==> config.mk <==
export PLATFORM = ihp-sg13g2
export DESIGN_NAME = merge_input_loader_flat
export DESIGN_NICKNAME = d
export VERILOG_FILES = /design/src/rtl/merge_input_loader_if.sv /design/src/rtl/merge_input_loader.sv /design/src/flat_wrapper.sv
export SDC_FILE = /design/constraint.sdc
export NUM_CORES = 1
export LEC_CHECK = 0
export BUFFER_PORTS_ARGS = -buffer_cell sg13g2_buf_2
export CAP_MARGIN = 20
export CORE_UTILIZATION = 35
export CTS_CLUSTER_SIZE = 6
export DETAILED_ROUTE_END_ITERATION = 7
export GPL_ROUTABILITY_DRIVEN = 0
export GPL_TIMING_DRIVEN = 0
export PLACE_DENSITY = 0.63
export SLEW_MARGIN = 20
export SYNTH_ARGS = -nofsm -noshare
export SYNTH_HDL_FRONTEND = slang
export SYNTH_SLANG_ARGS = --single-unit
==> constraint.sdc <==
create_clock -name clk -period 2.2 [get_ports clk]
set_clock_uncertainty 0.2 [all_clocks]
set_input_delay 0.33 -clock clk [delete_from_list [all_inputs] [get_ports clk]]
set_output_delay 0.33 -clock clk [all_outputs]
set_load 0.005 [all_outputs]
==> src/rtl/merge_input_loader_if.sv <==
// Handshake bundle between the key source, the loader and the merge4to8 capture stage.
// slave is the loader side; master is the side that feeds keys and acknowledges frames.
interface merge_input_loader_if #(
  parameter int WIDTH = 3,
  parameter int n     = 4,
  parameter int CW    = $clog2(2*n+1)
);
  logic             in_valid;
  logic [WIDTH-1:0] in_data;
  logic             in_ready;
  logic             flush;
  logic [n*WIDTH-1:0] a;
  logic [n*WIDTH-1:0] b;
  logic             out_valid;
  logic             out_ready;
  logic [CW-1:0]    out_count;

  modport slave (
    input  in_valid, in_data, flush, out_ready,
    output in_ready, a, b, out_valid, out_count
  );

  modport master (
    output in_valid, in_data, flush, out_ready,
    input  in_ready, a, b, out_valid, out_count
  );
endinterface

==> src/rtl/merge_input_loader.sv <==
// Serial key loader: insertion-sorts n keys into bank A, then n into bank B,
// and holds both banks as merger operands until the downstream stage acknowledges.
//   state  | meaning
//   FILL_A | accepting keys into bank A
//   FILL_B | accepting keys into bank B
//   HOLD   | frame complete, waiting for out_ready
module merge_input_loader #(
  parameter int WIDTH = 3,
  parameter int n     = 4,
  localparam int CW   = $clog2(2*n+1)
) (
  input logic clk,
  input logic rst_n,
  merge_input_loader_if.slave bus
);
  localparam int CNTW = $clog2(n+1);

  typedef enum logic [1:0] {
    FILL_A = 2'd0,
    FILL_B = 2'd1,
    HOLD   = 2'd2
  } state_t;

  state_t               state;
  logic [n*WIDTH-1:0]   bank_a;
  logic [n*WIDTH-1:0]   bank_b;
  logic [n*WIDTH-1:0]   ins_a;
  logic [n*WIDTH-1:0]   ins_b;
  logic [CNTW-1:0]      cnt_a;
  logic [CNTW-1:0]      cnt_b;
  logic [CW-1:0]        count;
  logic                 in_ready_q;
  logic                 out_valid_q;
  logic                 accept;

  // Filled slots <= key form a prefix of the sorted bank, so each slot either keeps
  // its value, takes the new key, or takes its lower neighbour (shift up by one).
  function automatic logic [n*WIDTH-1:0] insert_key(
    input logic [n*WIDTH-1:0] bank,
    input logic [CNTW-1:0]    filled,
    input logic [WIDTH-1:0]   key
  );
    logic [n-1:0]       le;
    logic [n-1:0]       le_prev;
    logic [n*WIDTH-1:0] shifted;
    logic [n*WIDTH-1:0] res;
    for (int i = 0; i < n; i++) begin
      le[i] = (i < int'(filled)) && (bank[i*WIDTH +: WIDTH] <= key);
    end
    le_prev = {le[n-2:0], 1'b1};
    shifted = {bank[(n-1)*WIDTH-1:0], {WIDTH{1'b1}}};
    for (int i = 0; i < n; i++) begin
      if (le[i])
        res[i*WIDTH +: WIDTH] = bank[i*WIDTH +: WIDTH];
      else if (le_prev[i])
        res[i*WIDTH +: WIDTH] = key;
      else
        res[i*WIDTH +: WIDTH] = shifted[i*WIDTH +: WIDTH];
    end
    return res;
  endfunction

  always_comb begin
    ins_a = insert_key(bank_a, cnt_a, bus.in_data);
    ins_b = insert_key(bank_b, cnt_b, bus.in_data);
  end

  assign accept        = bus.in_valid & in_ready_q;
  assign bus.in_ready  = in_ready_q;
  assign bus.out_valid = out_valid_q;
  assign bus.a         = bank_a;
  assign bus.b         = bank_b;
  assign bus.out_count = count;

  always_ff @(posedge clk or negedge rst_n) begin
    if (!rst_n) begin
      state       <= FILL_A;
      bank_a      <= '1;
      bank_b      <= '1;
      cnt_a       <= '0;
      cnt_b       <= '0;
      count       <= '0;
      in_ready_q  <= 1'b1;
      out_valid_q <= 1'b0;
    end else begin
      case (state)
        FILL_A: begin
          if (accept) begin
            bank_a <= ins_a;
            cnt_a  <= cnt_a + CNTW'(1);
            count  <= count + CW'(1);
          end
          // An empty bank A with no key arriving means there is no frame to close.
          if (bus.flush && (accept || cnt_a != '0)) begin
            state       <= HOLD;
            in_ready_q  <= 1'b0;
            out_valid_q <= 1'b1;
          end else if (accept && cnt_a == CNTW'(n-1)) begin
            state <= FILL_B;
          end
        end
        FILL_B: begin
          if (accept) begin
            bank_b <= ins_b;
            cnt_b  <= cnt_b + CNTW'(1);
            count  <= count + CW'(1);
          end
          if (bus.flush || (accept && cnt_b == CNTW'(n-1))) begin
            state       <= HOLD;
            in_ready_q  <= 1'b0;
            out_valid_q <= 1'b1;
          end
        end
        HOLD: begin
          if (bus.out_ready) begin
            state       <= FILL_A;
            bank_a      <= '1;
            bank_b      <= '1;
            cnt_a       <= '0;
            cnt_b       <= '0;
            count       <= '0;
            in_ready_q  <= 1'b1;
            out_valid_q <= 1'b0;
          end
        end
        default: begin
          state       <= FILL_A;
          in_ready_q  <= 1'b1;
          out_valid_q <= 1'b0;
        end
      endcase
    end
  end
endmodule

==> src/flat_wrapper.sv <==
// flat-port wrapper written by rule: the top's interface ports become plain ports
module merge_input_loader_flat 
#(
  parameter int WIDTH = 3,
  parameter int n     = 4,
  localparam int CW   = $clog2(2*n+1)
)
  (clk, rst_n, bus_in_valid, bus_in_data, bus_flush, bus_out_ready, bus_in_ready, bus_a, bus_b, bus_out_valid, bus_out_count);
  merge_input_loader_if #(.WIDTH(WIDTH), .n(n)) bus_i ();
  input logic clk;
  input logic rst_n;
  input wire logic [$bits(bus_i.in_valid)-1:0] bus_in_valid;
  input wire logic [$bits(bus_i.in_data)-1:0] bus_in_data;
  input wire logic [$bits(bus_i.flush)-1:0] bus_flush;
  input wire logic [$bits(bus_i.out_ready)-1:0] bus_out_ready;
  output wire logic [$bits(bus_i.in_ready)-1:0] bus_in_ready;
  output wire logic [$bits(bus_i.a)-1:0] bus_a;
  output wire logic [$bits(bus_i.b)-1:0] bus_b;
  output wire logic [$bits(bus_i.out_valid)-1:0] bus_out_valid;
  output wire logic [$bits(bus_i.out_count)-1:0] bus_out_count;
  assign bus_i.in_valid = bus_in_valid;
  assign bus_i.in_data = bus_in_data;
  assign bus_i.flush = bus_flush;
  assign bus_i.out_ready = bus_out_ready;
  assign bus_in_ready = bus_i.in_ready;
  assign bus_a = bus_i.a;
  assign bus_b = bus_i.b;
  assign bus_out_valid = bus_i.out_valid;
  assign bus_out_count = bus_i.out_count;
  merge_input_loader #(.WIDTH(WIDTH), .n(n)) u_core (.clk(clk), .rst_n(rst_n), .bus(bus_i));
endmodule
# Word level (Yosys, flattened, before mapping)
# Cells that the tools add are included.
[totals]
in_bits = 8
memories = 0
latch_bits = 0
elab_cells = 125
mem_bits_rw = 0
regBits = 38
rom_bits = 0
[classes]
muxes = 40
magnitude_cmp = 16
eq_ne = 19
n_addsub = 3
bitwise = 1
n_div = 0
mul = 0
n_reduce_logical = 32
n_shift = 0
[ops]
columns = ["cell", "n"]
rows = [
  ["3-bit 2-to-1 mux", 17],
  ["12-bit one-hot mux with 2 select lines", 2],
  ["12-bit 2-to-1 mux", 3],
  ["4-bit AND reduction", 8],
  ["3-bit less-or-equal comparator", 8],
  ["2-bit != test (second input constant)", 9],
  ["3-bit AND reduction", 5],
  ["1-bit by 3-bit < comparator with 1-bit output (first input constant)", 4],
  ["2-bit by 3-bit < comparator with 1-bit output (first input constant)", 4],
  ["3-bit one-hot mux with 2 select lines", 2],
  ["1-bit logical AND", 11],
  ["2-bit by 1-bit != test with 1-bit output (second input constant)", 5],
  ["2-bit 2-to-1 mux", 4],
  ["4-bit 2-to-1 mux", 2],
  ["4-bit one-hot mux with 2 select lines", 1],
  ["3-bit by 1-bit adder with 3-bit output (second input constant)", 2],
  ["3-bit by 2-bit equality test with 1-bit output (second input constant)", 2],
  ["1-bit 2-to-1 mux", 6],
  ["1-bit one-hot mux with 3 select lines", 2],
  ["2-bit one-hot mux with 3 select lines", 1],
  ["2-bit nonzero test", 3],
  ["4-bit by 1-bit adder with 4-bit output (second input constant)", 1],
  ["3-bit by 1-bit != test with 1-bit output (second input constant)", 1],
  ["3-bit nonzero test", 1],
  ["other kinds (6)", 7],
]

# Depth between registers and ports, before layout
# Gate-level depths: netlist (run 1).
[logic_depth]
word_depth = 6
depth_mapped = 8

# Worst setup path after synthesis (run 1)
# No wires, ideal clock.
[synth_timing]
path_kind = "input port to flip-flop"
start = "input port bus_in_data[2]"
end = "register u_core.bank_b[1], in the netlist u_core.bus.b[1]"
path_slack_ns = 0.832
t_arrival_ns = 1.046
stages = 6
t_required_ns = 1.878
setup_time_ns = 0.122
cell_sequence = "buf_8 and2_1 nor4_1 or3_1 o21ai_1 mux2_1"
[synth_via]
elab_chain_cells = 4
[synth_rtl]
columns = ["item", "line", "text"]
rows = [
  ["from (decl)", "flat_wrapper.sv:13", "input wire logic [$bits(bus_i.in_data)-1:0] bus_in_data;"],
  ["3-bit less-or-equal comparator", "merge_input_loader.sv:48", "le[i] = (i < int'(filled)) && (bank[i*WIDTH +: WIDTH] <= key);"],
  ["1-bit logical AND", "merge_input_loader.sv:48", ""],
  ["2-bit != test (no source line)", "-", ""],
  ["4-bit AND reduction (no source line)", "-", ""],
  ["to (signal assigned)", "merge_input_loader.sv:104", "bank_b <= ins_b;"],
  ["to (decl)", "merge_input_loader.sv:26", "logic [n*WIDTH-1:0] bank_b;"],
]
# Every way passes these cells.
# A chain may end at the register's enable or synchronous reset.

# Worst setup path after layout (run 1)
[layout_timing]
start = "input port bus_in_data[1]"
end = "register u_core.bank_a[1], in the netlist u_core.bus.a[1]"
[layout_via]
elab_chain_cells = 4
elab_cells_between_ends = 7
classes_between = "order compare: 1; eq/ne: 1; mux: 3; reduce/logical: 2"
[layout_rtl]
columns = ["item", "line", "text"]
rows = [
  ["3-bit less-or-equal comparator", "merge_input_loader.sv:48", ""],
  ["1-bit logical AND", "merge_input_loader.sv:48", ""],
  ["2-bit != test (no source line)", "-", ""],
  ["4-bit AND reduction (no source line)", "-", ""],
  ["to (signal assigned)", "merge_input_loader.sv:89", "bank_a <= ins_a;"],
  ["to (decl)", "merge_input_loader.sv:25", "logic [n*WIDTH-1:0] bank_a;"],
]
# Several ways; a longest one is shown, not always the timed one. The select of a mux whose other input is x is not followed.

==> results.py, run 1 <==
metrics = {
    "detailed_routing": {
        "drc": 0,
        "wl_metal3_mm": 4.34,
        "via_count": 2215,
        "routedWlPerCell_um": 26.2,
        "post_drt_via_cell_ratio": 6.27,
        "drt.antenna.violating_nets": 0,
        "number_of_drc_markers_after_the_initial_detailed_route_iteration": 149,
        "wirelength_metal2_mm": 4.72,
        "totalWireLength_mm": 9.27,
        "wl_metal4_um": 208,
        "drt-pass1-iter-count": 4,
    },
    "status": {
        "status": "finished clean",
    },
    "floorplanning": {
        "vert_die_dim_um": 146,
        "floorplan.io_pins": 38,
        "initial_core_util_pct": 36.8,
        "die-area_um2": 21200,
        "core_footprint_um2": 11600,
        "die_w_um": 146,
        "tap-cell-count": 0,
        "fp-row-count": 28,
    },
    "sta": {
        "hold_vio_cnt_final": 0,
        "timing.final.crit_period_ns": 1.76,
        "report.final.setup_viol": 0,
        "drv_fanout": 0,
        "maxClockFrequency_mhz": 570,
        "slew_viol_final": 0,
        "max_slew.worst_pin.slew_ns": 0.266,
        "final.setup.tns_ns": 0,
        "fin_crit_sh_pct": 79.8,
        "max_slew_margin_pct": 89.4,
        "grt_setup_unrepaired": "false",
    },
    "logic_synthesis": {
        "postSynthAreaPerCell_um2": 14.7,
        "yosys.cell_types.count": 30,
        "synth.top_cells.by_area": "dfrbpq_1, o21ai_1, mux2_1",
        "synth_seq_area_share_pct": 43.5,
        "mappedNetlistNets": 300,
        "ys_seq_elements": 38,
        "synth_top_area_share_pct": 43.5,
        "synth_largest_area_cell": "dfrbpq_1",
        "syn-cell-area_um2": 4280,
        "postSynth.topFlopCell": "dfrbpq_1",
        "yosys_warnings": 1,
        "syn-instance-count": 292,
    },
    "job": {
        "maxCapViolations": 0,
    },
    "cts": {
        "clock_tree.htree_level_count": 3,
        "cts_post_setup_buffers_inserted": 0,
        "clock_sinks": 38,
        "post_cts_resize_count": 0,
        "cts_tree": "done",
        "cts_inserted_buffers": 9,
        "clk-insertion-delay-late_ns": 0.23,
        "cts-root-buf": "buf_4",
        "cts.clk_slew.worst_paths_ns": 0.04,
        "clock_tree.buffer_depth": 2,
        "cts.hold.buffers_added": 0,
    },
    "layout": {
        "antenna_cells": 0,
        "drive_above_1_share_pct": 15.9,
        "flow.area_growth_from_synthesis_pct": 13.3,
        "finish.net_count": 361,
    },
    "worst_setup_path": {
        "crit_path_required_time_ns": 2.11,
        "r2r_slack_ns": 0.52,
        "start_kind": "input pin",
        "critical_path_arrival_ns": 1.67,
        "worstRegToRegCells": 9,
        "worstSetupPathType": "in -> reg",
        "path_max_fanout": 8,
        "end_kind": "register",
    },
    "global_routing": {
        "number_of_antenna_violations_at_the_first_check_in_global_routing": 0,
        "globalRouteOverflowTotal": 0,
        "via_count_of_the_first_global_routing_pass": 2305,
        "track_usage_pct": 6.14,
        "maximum_number_of_pins_on_one_net_before_global_route_repair": 9,
        "grt_pass1_wl_mm": 14.8,
    },
    "pwr": {
        "total_leakage_power_nw": 438,
        "p_total_w": 0.00245,
        "ratio_of_total_power_to_cell_area_nw_per_um2": 505,
        "peakVddDrop_uv": 8000,
    },
    "worst_hold_path": {
        "timing.hold.worst.class": "in -> async",
    },
    "place": {
        "place_hpwl_mm": 7.28,
        "port-buffer-count": 35,
    },
}
cell usage after synthesis, types with 2 or more instances:
cell type / count
mux2_1: 15
inv_1: 29
nor3_1: 9
nor2b_1: 3
nand4_1: 4
buf_2: 3
or3_1: 3
nand3_1: 8
a221oi_1: 4
buf_4: 2
buf_8: 2
nor2_1: 30
a22oi_1: 7
o21ai_1: 42
nand2_1: 37
or2_1: 7
and2_1: 3
dfrbpq_1: 38
xor2_1: 3
a21oi_1: 17
nand2b_1: 5
a21o_1: 13
kinds of logic (layout without fill, tap and decap cells):
kind of cell	count (synthesis)	in the layout	synth area share [%]
buf+inv	39	100	7.58
simple gates	113	113	21.8
flops	38	38	43.5
xor+xnor	3	3	1.02
compound gates	84	84	19.8
mux	15	15	6.35
cell usage in the layout, fill, tap and decap left out, types with 8 or more instances in the layout:
cell / n
nor2_1: 30
buf_4: 11
a21o_1: 13
mux2_1: 15
buf_1: 16
nor3_1: 9
o21ai_1: 42
inv_1: 31
nand2_1: 37
buf_2: 38
nand3_1: 8
a21oi_1: 17
dfrbpq_1: 38
area by class of cell:
type | count | area, um^2
Clock inverter | 2 | 10.9
Multi-Input combinational cell | 215 | 2100
Fill cell | 765 | 6780
Inverter | 30 | 169
Clock buffer | 9 | 131
Buffer | 9 | 156
Timing Repair Buffer | 50 | 426
Sequential cell | 38 | 1860
sequential cells by signal (all words and copies together), names as in the netlist:
name                  count
u_core.cnt_a              3
u_core.bus.out_valid      1
u_core.bus.a             12
u_core.bus.in_ready       1
u_core.cnt_b              3
u_core.bus.b             12
u_core.state              2
u_core.bus.out_count      4
metal layers:
metal	up-vias	global-route usage [%]	share of wire, %
Metal1	1155	-	-
Metal3	45	9.94	47
Metal2	1015	15.3	51
Metal4	0	0	2.2
Metal5	-	0	0
per-stage QoR:
| step | std cells | worst slack, ns | hold WS (ns) | util (%) | area (um^2) |
|---|---|---|---|---|---|
| floorplan | 292 | 0.832 | 0.0721 | - | 4280 |
| global placement | 327 | 0.616 | 0.0923 | 39.6 | 4600 |
| detailed placement | 342 | 0.207 | 0.0929 | 40.5 | 4710 |
| CTS | 353 | 0.449 | 0.0811 | 41.7 | 4850 |
| global route | 353 | 0.363 | 0.0658 | 41.7 | 4850 |
| finish | 353 | 0.444 | 0.0919 | 41.7 | 4850 |
power breakdown:
group	total, W	switching [W]	internal [W]
Sequential	0.00135	0.000133	0.00122
Clock	0.000318	0.000165	0.000153
Combinational	0.000782	0.000412	0.000370
worst max-delay path: stages:
cell and delay, ns:
buf_16 0.05, buf_1 0.23, buf_8 0.15, buf_1 0.19
a221oi_1 0.16, or2_1 0.14, o21ai_1 0.20, mux2_1 0.22
final timing paths:
kind | from | to
max | bus_in_data[1] | u_core.bus.a[1]
min | rst_n | u_core.state[1]
max reg2reg | u_core.state[0] | u_core.bus.b[11]
min reg2reg | u_core.bus.out_valid | u_core.bus.out_valid
max in group asynchronous | rst_n | u_core.cnt_a[0]
min in group clk | u_core.bus.out_valid | u_core.bus.out_valid
No activity file was read; power rests on OpenSTA's default activity.
==> run 2: changes to the inputs <==
PLACE_DENSITY = 0.65   (was 0.63)
clock period = 1.59 ns   (was 2.2 ns; I/O delays follow)
==> run 2 against run 1 <==
Net effect:
- utilization increased by 0.28 points
- global-route usage barely moved
- count of clock-buffer cells in the layout unchanged
- sequential power rose by 39%
- final area increased by 0.67%
- critical path depth up 1
- die area unchanged
- non-clock buffer count grew 1
- first-iteration DRC count rose by 20%
- total power up 39%
- cell count increased by 0.28%
==> results.py, run 2 (synthesis gave the netlist of run 1 again) <==
metrics = {
    "status": {
        "status": "finished clean",
    },
    "worst_hold_path": {
        "timing.hold.worst.class": "in -> reg",
        "hp-start": "bus_out_ready",
    },
    "detailed_routing": {
        "post_drt_via_cell_ratio": 6.30,
        "drt.antenna.violating_nets": 0,
        "drc": 0,
        "via_count": 2229,
        "number_of_drc_markers_after_the_initial_detailed_route_iteration": 179,
        "totalWireLength_mm": 9.23,
        "drt-pass1-iter-count": 4,
        "routedWlPerCell_um": 26.1,
    },
    "worst_setup_path": {
        "worstSetupPathType": "in -> reg",
        "timing.critical_path.mode_cell": "buf_2",
        "slowest_stage": "buf_1",
        "slowest_delay_ns": 0.18,
        "path_max_fanout": 8,
        "critical_path_arrival_ns": 1.44,
        "r2r_slack_ns": 0.14,
        "crit_path_required_time_ns": 1.50,
        "start_kind": "input pin",
        "crit_chain": "buf_16 -> buf_2 -> buf_8 -> buf_1 -> a221oi_1 -> or2_1 -> o21ai_1 -> buf_2 -> mux2_1",
        "regToRegStartpoint": "u_core.cnt_b[1]",
        "timing.critical_path.from": "bus_in_data[1]",
        "end_kind": "register",
    },
    "pwr": {
        "clock_group_share_of_total_power_pct": 12.9,
        "power.switching_w": 0.000977,
        "share_of_power_burned_in_registers_pct": 54.9,
        "p_comb_share_pct": 32.2,
        "peakVddDrop_uv": 5420,
        "ratio_of_total_power_to_cell_area_nw_per_um2": 696,
        "power.share.switching_pct": 28.7,
        "p_total_w": 0.00340,
        "total_leakage_power_nw": 437,
        "power_report.internal_total_w": 0.00242,
    },
    "sta": {
        "fin_crit_sh_pct": 95.7,
        "max_slew_margin_pct": 89.9,
        "layout_setup_ws_ns": 0.0684,
        "report.final.setup_viol": 0,
        "max_slew.worst_pin.slew_ns": 0.252,
        "grt_setup_unrepaired": "false",
        "slew_viol_final": 0,
        "timing.final.crit_period_ns": 1.52,
        "maxClockFrequency_mhz": 657,
        "drv_fanout": 0,
        "hold_vio_cnt_final": 0,
    },
    "layout": {
        "finalInstanceArea_um2": 4880,
        "drive_above_1_share_pct": 18.6,
        "fillerInstances": 759,
        "ff_latch_area_um2": 1860,
        "layout.cells.most_common_list": "buf_2, o21ai_1, dfrbpq_1",
        "finish.net_count": 362,
        "layout.core_utilization_pct": 42.0,
        "flow.area_growth_from_synthesis_pct": 14.0,
        "commonest_non_fill_non_tap_cell_in_the_layout": "buf_2",
        "area_used_by_multi_input_combinational_logic_um2": 2110,
        "antenna_cells": 0,
    },
    "global_routing": {
        "grt_pass1_wl_mm": 14.6,
        "maximum_number_of_pins_on_one_net_before_global_route_repair": 9,
        "number_of_antenna_violations_at_the_first_check_in_global_routing": 0,
        "via_count_of_the_first_global_routing_pass": 2244,
        "track_usage_pct": 6.15,
        "globalRouteOverflowTotal": 0,
    },
    "cts": {
        "cts.clk_slew.worst_paths_ns": 0.04,
        "cts_tree": "done",
        "clock_tree.htree_level_count": 3,
        "clock_sinks": 38,
        "cts.hold.buffers_added": 0,
        "clock_tree.buffer_depth": 2,
        "cts-root-buf": "buf_4",
        "clk-insertion-delay-late_ns": 0.23,
        "cts_inserted_buffers": 9,
    },
    "floorplanning": {
        "vert_die_dim_um": 146,
        "fp-row-count": 28,
        "initial_core_util_pct": 36.8,
        "floorplan.io_pins": 38,
        "core_footprint_um2": 11600,
        "die_w_um": 146,
        "tap-cell-count": 0,
        "die-area_um2": 21200,
    },
    "place": {
        "port-buffer-count": 35,
        "dp_worst_setup_slack_ns": -0.300,
        "dpl-instance-area_um2": 4710,
        "place_hpwl_mm": 7.32,
    },
    "job": {
        "maxCapViolations": 0,
    },
}
## run 2: cell types whose count changed in the layout (fill, tap and decap cells not counted)
cell | previous run | this run
a21oi_2 | 1 | 2
and2_1 | 3 | 2
nor2_1 | 30 | 28
a21oi_1 | 17 | 16
and2_2 | 0 | 1
buf_2 | 38 | 44
buf_1 | 16 | 11
nor2_2 | 0 | 2
## run 2: path summary, 6_finish.rpt
path | end | cells after the start
setup / recovery | u_core.bus.a[1] | 9
hold / removal | u_core.bus.out_valid | 4
setup reg to reg | u_core.bus.b[2] | 5
hold reg to reg | u_core.bus.out_valid | 2
max in group asynchronous | u_core.bus.b[4] | 3
min in group asynchronous | u_core.bus.b[7] | 2
## run 2: cell type report
cell class                      count  share of cell area, %
Sequential cell                    38                   38.1
Clock buffer                        9                   2.67
Clock inverter                      2                  0.223
Inverter                           30                   3.45
Timing Repair Buffer               51                   9.10
Buffer                              9                   3.19
Multi-Input combinational cell    215                   43.2
## run 2: repair_timing
item | 4_1_cts | 5_1_grt
setup buffers | 0 | 1
setup endpoints to repair | 14 | 11
pin swaps | 0 | 1
gates resized for setup | 4 | 5
## run 2: critical path, delay by kind of cell
family          cells  cell delay (ns)
compound gates      2             0.27
buf+inv             5             0.62
mux                 1             0.17
simple gates        1             0.15
## run 2: routing by layer
| layer | GRT usage [%] | vias to the layer above | wire, um |
|---|---|---|---|
| Metal1 | - | 1158 | - |
| Metal4 | 0 | 0 | 389 |
| Metal2 | 14.9 | 1000 | 4630 |
| Metal3 | 10.2 | 71 | 4210 |
| Metal5 | 0 | - | 0 |
## run 2: power groups by stage
stage                     combinational [W]  sequential (W)  clock [W]
after floorplan                    0.000717         0.00183          0
after global placement              0.00105         0.00188          0
after detailed placement            0.00109         0.00189          0
after CTS                           0.00110         0.00187   0.000454
after global routing                0.00123         0.00190   0.000498
final                               0.00109         0.00187   0.000437
## run 2: through the flow
step | setup TNS (ns) | instances | hold WS (ns)
2_1_floorplan | 0 | 292 | 0.0721
4_1_cts | 0 | 353 | 0.0499
5_1_grt | 0 | 354 | 0.0485
3_5_place_dp | -4.58 | 342 | 0.0990
6_report | 0 | 354 | 0.0565
3_3_place_gp | 0 | 327 | 0.0924
==> run 3: changes to the inputs <==
PLACE_DENSITY = 0.58   (was 0.65)
==> run 3 against run 2 <==
Net effect:
- first-iteration DRC count down 15%
- critical path depth up 1
- via count down 0.90%
- clock power rose by 5.0%
- die area is the same
- register-to-register slack is essentially flat
- global-route usage increased by 0.20 points
- combinational power about the same
- wire length is 1.6% higher
- cell count unchanged
- setup slack better by 0.060 ns
- total power grew 0.57%
- largest cell class unchanged
==> results.py, run 3 (synthesis gave the netlist of run 1 again) <==
metrics = {
    "place": {
        "place_hpwl_mm": 7.25,
        "dp_worst_setup_slack_ns": -0.305,
        "port-buffer-count": 35,
    },
    "pwr": {
        "ratio_of_total_power_to_cell_area_nw_per_um2": 699,
        "p_total_w": 0.00342,
        "total_leakage_power_nw": 436,
        "peakVddDrop_uv": 5500,
    },
    "worst_setup_path": {
        "slowest_stage": "buf_1",
        "crit_chain": "buf_8 -> buf_1 -> buf_2 -> buf_2 -> buf_2 -> buf_2 -> nand2_1 -> o21ai_1 -> a22oi_1 -> o21ai_1",
        "worstSetupPathType": "in -> reg",
        "critical_path_arrival_ns": 1.37,
        "start_kind": "input pin",
        "path_max_fanout": 8,
        "end_kind": "register",
        "timing.critical_path.mode_cell": "buf_2",
        "slowest_delay_ns": 0.18,
        "crit_path_buf_inv_count": 6,
        "crit_path_required_time_ns": 1.50,
        "worst_path_dominant_cell_family": "buffers and inverters",
    },
    "layout": {
        "area_used_by_multi_input_combinational_logic_um2": 2110,
        "flow.area_growth_from_synthesis_pct": 14.1,
        "antenna_cells": 0,
        "finish.net_count": 362,
        "fillerInstances": 763,
        "ff_latch_area_um2": 1860,
        "commonest_non_fill_non_tap_cell_in_the_layout": "buf_2",
        "drive_above_1_share_pct": 18.1,
        "layout.cells.most_common_list": "buf_2, o21ai_1, dfrbpq_1",
    },
    "detailed_routing": {
        "drt.antenna.violating_nets": 0,
        "routedWlPerCell_um": 26.5,
        "drt-pass1-iter-count": 4,
        "drc": 0,
        "via_count": 2209,
        "post_drt_via_cell_ratio": 6.24,
        "totalWireLength_mm": 9.38,
        "number_of_drc_markers_after_the_initial_detailed_route_iteration": 153,
    },
    "floorplanning": {
        "vert_die_dim_um": 146,
        "tap-cell-count": 0,
        "die-area_um2": 21200,
        "fp-row-count": 28,
        "core_footprint_um2": 11600,
        "die_w_um": 146,
        "floorplan.io_pins": 38,
        "initial_core_util_pct": 36.8,
    },
    "sta": {
        "timing.final.crit_period_ns": 1.46,
        "drv_fanout": 0,
        "max_slew_margin_pct": 89.8,
        "fin_crit_sh_pct": 91.9,
        "maxClockFrequency_mhz": 684,
        "grt_setup_unrepaired": "false",
        "layout_setup_ws_ns": 0.129,
        "slew_viol_final": 0,
        "hold_vio_cnt_final": 0,
        "max_slew.worst_pin.slew_ns": 0.256,
        "report.final.setup_viol": 0,
    },
    "cts": {
        "cts_tree": "done",
        "cts-root-buf": "buf_4",
        "cts.clk_slew.worst_paths_ns": 0.05,
        "clk-insertion-delay-late_ns": 0.24,
        "clock_tree.buffer_depth": 2,
        "cts_post_setup_buffers_inserted": 0,
        "cts_inserted_buffers": 9,
        "clock_tree.htree_level_count": 3,
        "clock_sinks": 38,
    },
    "global_routing": {
        "use_metal3_pct": 10.9,
        "grt_pass1_wl_mm": 15.1,
        "number_of_antenna_violations_at_the_first_check_in_global_routing": 0,
        "gr_metal2_demand_resource_pct": 14.9,
        "maximum_number_of_pins_on_one_net_before_global_route_repair": 9,
        "via_count_of_the_first_global_routing_pass": 2392,
        "globalRouteOverflowTotal": 0,
        "groute.layer.metal4.usage_pct": 0.109,
        "top_usage_layer": "Metal2",
        "track_usage_pct": 6.35,
    },
    "worst_hold_path": {
        "timing.hold.worst.class": "in -> reg",
    },
    "status": {
        "status": "finished clean",
    },
    "job": {
        "maxCapViolations": 0,
    },
}
-- run 3: worst paths after layout --
path,slack [ns],endpoint,cells after the start,startpoint
worst max-delay path,0.13,u_core.bus.a[7],10,bus_in_data[2]
worst min-delay path,0.06,u_core.bus.out_valid,4,bus_out_ready
worst max register to register,0.13,u_core.bus.b[11],9,u_core.state[0]
worst min register to register,0.11,u_core.bus.out_valid,2,u_core.bus.out_valid
max in group asynchronous,0.28,u_core.bus.out_valid,4,rst_n
min in group asynchronous,0.35,u_core.state[1],2,rst_n
-- run 3: final cells by class --
type / count / share of cell area [%]
Inverter: 30 / 3.45
Sequential cell: 38 / 38.1
Buffer: 9 / 3.19
Timing Repair Buffer: 51 / 9.28
Clock buffer: 9 / 2.67
Multi-Input combinational cell: 215 / 43.1
Clock inverter: 2 / 0.223
-- run 3: layer usage --
layer / wire length, um / vias up
Metal2: 4750 / 1011
Metal1: - / 1153
Metal5: 0 / -
Metal4: 192 / 0
Metal3: 4430 / 45
-- run 3: where the power goes --
part           switching [W]  internal, W
Clock               0.000247     0.000212
Combinational       0.000572     0.000518
Sequential          0.000184      0.00169
Total                0.00100      0.00241
-- run 3: metrics by stage --
| step | hold slack [ns] | cells | utilization [%] | TNS (ns) | instance area [um^2] |
|---|---|---|---|---|---|
| 2_1_floorplan | 0.0721 | 292 | - | 0 | 4280 |
| 3_3_place_gp | 0.0957 | 327 | 39.6 | 0 | 4600 |
| 3_5_place_dp | 0.0976 | 342 | 40.5 | -4.56 | 4710 |
| 4_1_cts | 0.0467 | 354 | 41.9 | 0 | 4880 |
| 6_report | 0.0641 | 354 | 42.0 | 0 | 4890 |
| 5_1_grt | 0.0549 | 354 | 42.0 | 0 | 4890 |
-- run 3: repair_timing --
| item | in CTS | in global routing |
|---|---|---|
| hold endpoints to repair | 1 | 0 |
| pin swaps | 0 | 1 |
| hold buffers | 1 | 0 |
| endpoints found under the setup margin | 13 | 11 |
| gates resized for setup | 4 | 4 |
-- run 3: worst min-delay path, stage by stage --
cell and delay [ns]:
buf_2 0.08, nor2_1 0.05, nand2_1 0.04, o21ai_1 0.04
